[config.mk]
export PLATFORM = asap7
export DESIGN_NAME = id_stage
export DESIGN_NICKNAME = d
export VERILOG_FILES = /design/src/rtl/id_stage.sv
export SDC_FILE = /design/constraint.sdc
export NUM_CORES = 1
export LEC_CHECK = 0
export ABC_CLOCK_PERIOD_IN_PS = 910
export BUFFER_PORTS_ARGS = -buffer_cell BUFx2_ASAP7_75t_R
export CORE_ASPECT_RATIO = 1.25
export CORE_MARGIN = 2.5
export CORE_UTILIZATION = 41
export CORNER = BC
export CTS_BUF_LIST = BUFx8_ASAP7_75t_R BUFx16f_ASAP7_75t_R
export CTS_CLUSTER_DIAMETER = 20
export DETAILED_ROUTE_END_ITERATION = 8
export GPL_TIMING_DRIVEN = 0
export SLEW_MARGIN = 20
export SYNTH_ARGS = -nofsm -noshare
export SYNTH_HDL_FRONTEND = slang
export SYNTH_SLANG_ARGS = --single-unit
[constraint.sdc]
# times in ps, capacitances in fF
create_clock -name clk -period 910 [get_ports clk]
set_input_delay 91 -clock clk [delete_from_list [all_inputs] [get_ports clk]]
set_output_delay 91 -clock clk [all_outputs]
set_load 1 [all_outputs]
[src/rtl/id_stage.sv]
// RV64I decode stage: IF/ID register, immediate/control decode,
// load-use hazard detection and a registered ID/EX boundary.
module id_stage #(
    parameter int          XLEN     = 64,
    parameter logic [31:0] NOP_INST = 32'h00000013
) (
    input  logic            clk,
    input  logic            rst,
    input  logic [31:0]     if_inst,
    input  logic [XLEN-1:0] if_pc,
    input  logic            if_valid,
    input  logic            flush,
    input  logic            ex_memread,
    input  logic [4:0]      ex_rd,
    output logic            bubble,
    output logic            id_valid,
    output logic [XLEN-1:0] id_pc,
    output logic [31:0]     id_inst,
    output logic [4:0]      id_rs1,
    output logic [4:0]      id_rs2,
    output logic [4:0]      id_rd,
    output logic [XLEN-1:0] id_imm,
    output logic            id_jal,
    output logic            id_jalr,
    output logic            id_branch,
    output logic            id_memread,
    output logic            id_memwrite,
    output logic            id_regwrite,
    output logic            id_illegal
);

    typedef enum logic [2:0] {
        FMT_R, FMT_I, FMT_S, FMT_B, FMT_U, FMT_J, FMT_X
    } fmt_e;

    typedef struct packed {
        logic            valid;
        logic [XLEN-1:0] pc;
        logic [31:0]     inst;
        logic [4:0]      rs1;
        logic [4:0]      rs2;
        logic [4:0]      rd;
        logic [XLEN-1:0] imm;
        logic            jal;
        logic            jalr;
        logic            branch;
        logic            memread;
        logic            memwrite;
        logic            regwrite;
        logic            illegal;
    } idex_t;

    logic            v_q, v_d;
    logic [XLEN-1:0] pc_q, pc_d;
    logic [31:0]     inst_q, inst_d;

    logic [6:0]      opcode;
    fmt_e            fmt;
    logic            dec_jal, dec_jalr, dec_branch;
    logic            dec_memread, dec_memwrite, dec_illegal;
    logic            uses_rs1, uses_rs2, writes_rd;
    logic [4:0]      rs1, rs2, rd;
    logic [XLEN-1:0] imm;
    logic            hz;
    idex_t           idex_q, idex_d;

    // IF/ID register
    always_comb begin
        v_d    = v_q;
        pc_d   = pc_q;
        inst_d = inst_q;
        if (flush) begin
            v_d = 1'b0;
        end else if (!bubble) begin
            v_d    = if_valid;
            pc_d   = if_pc;
            inst_d = if_inst;
        end
    end

    always_ff @(posedge clk or posedge rst) begin
        if (rst) begin
            v_q    <= 1'b0;
            pc_q   <= '0;
            inst_q <= NOP_INST;
        end else begin
            v_q    <= v_d;
            pc_q   <= pc_d;
            inst_q <= inst_d;
        end
    end

    assign opcode = inst_q[6:0];

    always_comb begin
        fmt          = FMT_X;
        dec_jal      = 1'b0;
        dec_jalr     = 1'b0;
        dec_branch   = 1'b0;
        dec_memread  = 1'b0;
        dec_memwrite = 1'b0;
        dec_illegal  = 1'b0;
        unique case (opcode)
            7'b0110111, 7'b0010111: fmt = FMT_U;
            7'b1101111: begin
                fmt     = FMT_J;
                dec_jal = 1'b1;
            end
            7'b1100111: begin
                fmt      = FMT_I;
                dec_jalr = 1'b1;
            end
            7'b1100011: begin
                fmt        = FMT_B;
                dec_branch = 1'b1;
            end
            7'b0000011: begin
                fmt         = FMT_I;
                dec_memread = 1'b1;
            end
            7'b0100011: begin
                fmt          = FMT_S;
                dec_memwrite = 1'b1;
            end
            7'b0010011, 7'b0011011, 7'b1110011: fmt = FMT_I;
            7'b0110011, 7'b0111011: fmt = FMT_R;
            default: dec_illegal = 1'b1;
        endcase
    end

    assign uses_rs1  = fmt inside {FMT_R, FMT_I, FMT_S, FMT_B};
    assign uses_rs2  = fmt inside {FMT_R, FMT_S, FMT_B};
    assign writes_rd = fmt inside {FMT_R, FMT_I, FMT_U, FMT_J};

    assign rs1 = uses_rs1  ? inst_q[19:15] : 5'd0;
    assign rs2 = uses_rs2  ? inst_q[24:20] : 5'd0;
    assign rd  = writes_rd ? inst_q[11:7]  : 5'd0;

    always_comb begin
        imm = '0;
        unique case (fmt)
            FMT_I: imm = {{(XLEN-12){inst_q[31]}}, inst_q[31:20]};
            FMT_S: imm = {{(XLEN-12){inst_q[31]}},
                          inst_q[31:25], inst_q[11:7]};
            FMT_B: imm = {{(XLEN-13){inst_q[31]}}, inst_q[31],
                          inst_q[7], inst_q[30:25],
                          inst_q[11:8], 1'b0};
            FMT_U: imm = {{(XLEN-32){inst_q[31]}},
                          inst_q[31:12], 12'b0};
            FMT_J: imm = {{(XLEN-21){inst_q[31]}}, inst_q[31],
                          inst_q[19:12], inst_q[20],
                          inst_q[30:21], 1'b0};
            default: imm = '0;
        endcase
    end

    // Load-use: EX load writes a register this instruction reads
    assign hz = v_q & ex_memread & (ex_rd != 5'd0) &
                ((uses_rs1 & (rs1 == ex_rd)) |
                 (uses_rs2 & (rs2 == ex_rd)));
    assign bubble = hz & ~flush;

    always_comb begin
        idex_d      = '0;
        idex_d.inst = NOP_INST;
        idex_d.pc   = idex_q.pc;
        if (!(flush || bubble)) begin
            idex_d.valid    = v_q;
            idex_d.pc       = pc_q;
            idex_d.inst     = inst_q;
            idex_d.rs1      = rs1;
            idex_d.rs2      = rs2;
            idex_d.rd       = rd;
            idex_d.imm      = imm;
            idex_d.jal      = v_q & dec_jal;
            idex_d.jalr     = v_q & dec_jalr;
            idex_d.branch   = v_q & dec_branch;
            idex_d.memread  = v_q & dec_memread;
            idex_d.memwrite = v_q & dec_memwrite;
            idex_d.regwrite = v_q & writes_rd & (rd != 5'd0);
            idex_d.illegal  = v_q & dec_illegal;
        end
    end

    always_ff @(posedge clk or posedge rst) begin
        if (rst) begin
            idex_q      <= '0;
            idex_q.inst <= NOP_INST;
        end else begin
            idex_q <= idex_d;
        end
    end

    assign id_valid    = idex_q.valid;
    assign id_pc       = idex_q.pc;
    assign id_inst     = idex_q.inst;
    assign id_rs1      = idex_q.rs1;
    assign id_rs2      = idex_q.rs2;
    assign id_rd       = idex_q.rd;
    assign id_imm      = idex_q.imm;
    assign id_jal      = idex_q.jal;
    assign id_jalr     = idex_q.jalr;
    assign id_branch   = idex_q.branch;
    assign id_memread  = idex_q.memread;
    assign id_memwrite = idex_q.memwrite;
    assign id_regwrite = idex_q.regwrite;
    assign id_illegal  = idex_q.illegal;

endmodule
## Word level (Yosys, flattened, before mapping)

Index checks and enable logic that the tools add are counted.

| word-level totals | value |
|---|---|
| register bits after elaboration | 280 |
| output and inout bits | 184 |
| input port bits | 106 |

| cells by class | value |
|---|---|
| reductions and logical operators | 12 |
| eq/ne operators | 20 |
| bitwise gates (word level) | 17 |
| muxes and demuxes | 14 |

Operators by type and width:

| cell | count |
|---|---|
| 64-bit case mux with 5 select lines | 1 |
| 183-bit two-way mux | 1 |
| 7-bit by 6-bit equality test with 1-bit output (second input constant) | 4 |
| 7-bit equality test (second input constant) | 4 |
| 7-bit by 5-bit equality test with 1-bit output (second input constant) | 3 |
| 3-bit case mux with 6 select lines | 1 |
| 5-bit two-way mux | 3 |
| 1-bit bitwise AND | 14 |
| 12-bit OR reduction | 1 |
| 5-bit equality test | 2 |
| 5-bit nonzero test | 2 |
| 1-bit two-way mux | 8 |
| 4-bit nonzero test | 2 |
| 7-bit by 2-bit equality test with 1-bit output (second input constant) | 1 |
| 3-bit by 2-bit equality test with 1-bit output (second input constant) | 2 |
| 3-bit equality test (second input constant) | 2 |
| 5-bit OR reduction | 1 |
| 2-bit OR reduction | 2 |
| 3-bit by 1-bit equality test with 1-bit output (second input constant) | 1 |
| 3-bit logical NOT | 1 |
| 3-bit nonzero test | 1 |
| 2-bit inequality test (second input constant) | 1 |
| 1-bit inverter | 2 |
| 2-bit AND reduction | 1 |
| 2 further kinds | 2 |

## Logic depth before layout (Yosys ltp)

| depth | value |
|---|---|
| depth after elaboration | 13 |
| mapped depth | 9 |
| depth with buffers taken out | 7 |

## Least setup slack after synthesis

No wires, ideal clock.

| path | value |
|---|---|
| path type | input to output |
| from | input port ex_rd[2] |
| to | output port bubble |
| arrival | 186.5 ps |
| slack | 632.5 ps |
| data required time | 819.0 ps |
| path buffers | 0 |
| cell stages on the path | 5 |
| cells stage by stage | XOR2x2 AND5x1 AO31x2 NAND3x1 INVx2 |

| between the ends | value |
|---|---|
| longest elaborated chain between the ends | 5 |
| elaborated cells between the ends (all ways) | 9 |
| classes of those cells | eq/ne (2); bitwise (6); reduce/logical (1) |

Ends and longest elaborated chain:

| item | RTL line | RTL |
|---|---|---|
| start, declared | 14 | `input logic [4:0] ex_rd,` |
| 5-bit equality test, on equally long branches | 159, 160 |  |
| 1-bit bitwise AND, on equally long branches | 159, 160 |  |
| 1-bit bitwise OR | 159 | `((uses_rs1 & (rs1 == ex_rd)) \|` |
| 1-bit bitwise AND * | 158 | `assign hz = v_q & ex_memread & (ex_rd != 5'd0) &` |
| 1-bit bitwise AND * | 161 | `assign bubble = hz & ~flush;` |
| end, declared | 15 | `output logic bubble,` |

Every way passes the cells marked *; elsewhere a longest branch is shown, timed or not.

## Final worst setup path

| path | value |
|---|---|
| from | register inst_q[5] |
| to | output port bubble |

| between the ends | value |
|---|---|
| longest elaborated chain between the ends | 11 |
| elaborated cells between the ends (all ways) | 31 |
| classes of those cells | eq/ne (17); mux (3); bitwise (5); reduce/logical (6) |

Ends and longest elaborated chain:

| item | RTL line | RTL |
|---|---|---|
| start, declared | 55 | `logic [31:0] inst_q, inst_d;` |
| start signal, assigned | 89 | `inst_q <= inst_d;` |
| 7-bit by 5-bit equality test with 1-bit output, or another cell as far along | 103 | `unique case (opcode)` |
| 5-bit OR reduction (no source line) / 2-bit OR reduction (equally long branches) | n/a |  |
| 3-bit case mux with 6 select lines * | 103 |  |
| 3-bit by 1-bit equality test with 1-bit output, or another cell as far along | 131 | `assign uses_rs1 = fmt inside {FMT_R, FMT_I, FMT_S, FMT_B};` |
| 4-bit nonzero test / 3-bit nonzero test (equally long branches) | 131, 132 |  |
| 5-bit two-way mux, on equally long branches | 135, 136 |  |
| 5-bit equality test, on equally long branches | 159, 160 |  |
| 1-bit bitwise AND, on equally long branches | 159, 160 |  |
| 1-bit bitwise OR * | 159 |  |
| 1-bit bitwise AND * | 158 |  |
| 1-bit bitwise AND * | 161 |  |

Marked as above.

==> metrics.sh <==
CP_MAX_FO=8
HOLDCRITPATHCLASS='in -> reg'
SYNTH_MOST_COMMON_CELL='DFFASRHQNx1'
SYNTH_TOP_AREA_CELL='DFFASRHQNx1'
STD_CELL_ROWS=81
FINISH.NET_COUNT=1722
SYN-MEAN-INSTANCE-AREA_UM2=0.1511
NUMCTSBUFFERS=14
LAYOUT_WORST_PATH_CYCLE_SHARE_PCT=37.54
SYNTH_LARGEST_TYPE_AREA_FRACTION_PCT=58.76
START_KIND='register'
PLACE_WS_PS=593.8
DPL.HPWL_UM=3118
ROUTE.DETAILED.DRC=0
POWER.DENSITY_nW_PER_UM2=4088
POWER_uW=830.6
YOSYS-TOP-CELLS-COUNT='DFFASRHQNx1, INVx1, NAND2x1'
DIE_AREA_UM2=614.0
CRIT_FAMILY='buffers and inverters'
MAX_SLEW.WORST_PIN.SLEW_PS=134.7
CTS_TREE='done'
GP_CONGESTION=0.5308
COMB_POWER_SHARE_PCT=20.0
CELLLEAKAGEPOWER_uW=0.09614
POST_SYN_INSTANCES=1059
CRITICAL_PATH.MAX_STAGE_DELAY_PS=42
BUFFER_PORTS.INSERTED=289
FLOORPLAN.IO_PINS=290
ASYNC_FLOP_SHARE_PCT=100.0
ROUTED_WIRE_LENGTH_PER_INSTANCE_UM=2.155
DRIVE_ABOVE_1_SHARE_PCT=37.62
RUN_STATUS='completed'
POWER_SHARE_OF_THE_CLOCK_GROUP_PCT=33.8
FIRSTDRTPASSITERS=4
WORST_CLOCK_SKEW_PS=5.532
MAX-VDD-IR-DROP_mV=1.691
POSTCTSSETUPBUFFERS=0
CTS.ROOT.BUFFER_CELL='BUFx8'
YOSYS_WARNINGS=1
CRITICAL_PATH.N_BUFFERS_INVERTERS=4
CLOCK_TREE.HTREE_LEVEL_COUNT=1
POWER.SWITCHING_uW=249.5
TOTAL_ROUTED_LENGTH_UM=3848
SEQ_POWER_SHARE_PCT=46.3
HOLD_VIOLATIONS=0
DIE_HEIGHT_UM=27.09
CTSHOLDBUFFERS=0
MIN_PERIOD_PS=341.6
POSTROUTEANTENNANETS=0
LATEST_CLOCK_ARRIVAL_WITHIN_THE_WORST_SKEW_PAIR_PS=63
FILLERS=2156
SEQ_TOTAL_AREA_YOSYS_PCT=58.76
CRIT_ARRIVAL_PS=251
FMAX_MHz=2927
CPMAXSTAGEDELAYCELL='OR5x1'
CLOCK-SINKS=248
GRT_SETUP_UNREPAIRED='no'
GRT_START_MAX_NET_PINS=49
DRT_FIRST_ITER_VIOLATIONS=181
DIE_X_UM=22.67
CORE_AREA_UM2=385.0
GRT_UTIL_ALL_LAYERS_PCT=7.457
MAPPEDNETLISTAREA_UM2=160.0
SETUP_VIOL=0
POSTSYNTHREGISTERBITS=248
AREA.GROWTH.SYNTH_TO_FINAL_PCT=26.98
YS_DOMINANT_REG_CELL='DFFASRHQNx1'
SETUP_TNS_PS=0
DETAILROUTE.VIA_COUNT=10243
AVERAGE_VIAS_PER_PLACED_INSTANCE=5.735
CLOCKBUFFERDEPTH=3
GRT_FIRST_PASS_WIRELENGTH_UM=5763
START_UTIL_PCT=41.56
FIRST_GLOBAL_VIAS=9464
ENDPOINT_KIND='primary output'
SYNTH.LIB_CELLS_USED.DISTINCT=31
CRITICAL_PATH.CELL_CHAIN='BUFx3, OR5x1, INVx1, AO32x2, NAND3x1, INVx2, BUFx2'
FINAL.SETUP.WORST_SLACK_PS=568.4
SWSHARE_PCT=30.03
WORST-ENDPOINT-REQUIRED_PS=819
WORST_SLEW_MARGIN_REL_PCT=57.91
DRV_CAP=0
FINAL_REPORT_MAX_SLEW_VIOLATION_COUNT=0
WORSTSETUPPATHTYPE='reg -> out'
NETLIST_TOP_CELLS_AREA='DFFASRHQNx1, OA21x2, NAND2x1, INVx1, NOR2x1'
GLOBAL_ROUTE.OVERFLOW_TOTAL=0
INTERNAL_POWER_uW=581.1
SEQ_AREA_UM2=94.01
INSERTEDDIODECOUNT=0
CLKSLEWWORSTSETUPHOLDPATHS_PS=15
POST_CTS_RESIZE_COUNT=0
MULTI_INPUT_AREA_UM2=47.82
## through the flow
| stage | cells | hold WS (ps) | util, % | area (um2) |
|---|---|---|---|---|
| 5_1_grt | 1786 | 35.94 | 52.77 | 203.2 |
| 4_1_cts | 1786 | 37.55 | 52.77 | 203.2 |
| 3_5_place_dp | 1762 | 44.85 | 51.49 | 198.2 |
| 2_1_floorplan | 1306 | 42.87 | - | 170.8 |
| 6_report | 1786 | 39.74 | 52.77 | 203.2 |
| 3_3_place_gp | 1757 | 44.48 | 51.06 | 196.6 |
## worst reg2reg max path: stages, from the launching register on
cell and delay, ps:
DFFASRHQNx1 39, BUFx3 21, OR5x1 43, INVx1 12, AO32x2 30, AO31x2 25
BUFx6f 20, BUFx12f 20, BUFx4f 24, OA21x2 18
## kinds of logic after synthesis
group | after synthesis | synth area share, %
XOR/XNOR | 10 | 1.002
flip-flops | 248 | 58.76
AND/OR/NAND/NOR | 271 | 15.10
AO/OA/AOI/OAI | 209 | 13.79
buffers and inverters | 320 | 11.33
other | 1 | 0.02734
## layout by cell type, fill, tap and decap left out, drive strengths merged, types with 8 or more instances in the layout
master	synthesis	final
NOR2	59	59
OR2	16	16
TIEHI	1	248
AO21	18	18
XOR2	10	10
OA21	160	160
DFFASRHQN	248	248
AOI21	20	20
BUF	91	400
INV	229	238
NAND2	163	163
AND2	8	8
## per-layer routing
layer | vias up | wire [um] | share of wire [%] | track usage (%)
M7 | - | 0 | 0 | 0
M2 | 5559 | 1348 | 35 | 15.27
M5 | 0 | 198 | 5.1 | 2.506
M1 | 3991 | - | - | -
M4 | 137 | 630 | 16 | 5.411
M3 | 556 | 1671 | 43 | 13.79
M6 | 0 | 0 | 0 | 0
## path summary, 6_finish.rpt
kind,from,end,slack [ps],cells past startpoint
worst max-delay path,inst_q[5]$_DFFE_PP0P_,bubble,568,7
worst min-delay path,if_pc[3],pc_q[3]$_DFFE_PP0P_,40,2
worst max register to register,inst_q[5]$_DFFE_PP0P_,id_pc[10]$_DFFE_PP0N_,644,9
worst min register to register,inst_q[12]$_DFFE_PP0P_,id_inst[12]$_DFF_PP0_,42,1
max in group asynchronous,rst,inst_q[1]$_DFFE_PP1P_,737,4
min in group asynchronous,rst,id_inst[26]$_DFF_PP0_,45,2
## state kept, by name, summed over array words and instances (netlist names)
| signal | cells |
|---|---|
| id_jalr | 1 |
| id_rd | 5 |
| id_memwrite | 1 |
| id_inst | 32 |
| id_branch | 1 |
| id_rs1 | 5 |
| id_memread | 1 |
| id_rs2 | 5 |
| id_valid | 1 |
| id_pc | 64 |
| id_illegal | 1 |
| id_regwrite | 1 |
| v_q | 1 |
| id_jal | 1 |
| pc_q | 64 |
| inst_q | 32 |
| id_imm | 32 |
## layout make-up
class	instances	share of cell area, %
clock buffers	15	2.153
tie cells	248	5.339
clock inverters	9	0.2799
inverters	229	4.952
well taps	162	2.325
flip-flops and latches	248	46.27
plain buffers	91	3.983
repair buffers	294	11.16
multi-input cells	490	23.54
## power by group through the flow
stage	registers (uW)	logic [uW]	clock network (uW)
2_1_floorplan	395	116	0
3_3_place_gp	401	164	0
3_5_place_dp	392	168	0
4_1_cts	385	169	285
5_1_grt	386	177	295
6_report	384	166	280
Power figures use the tool's default switching activity.
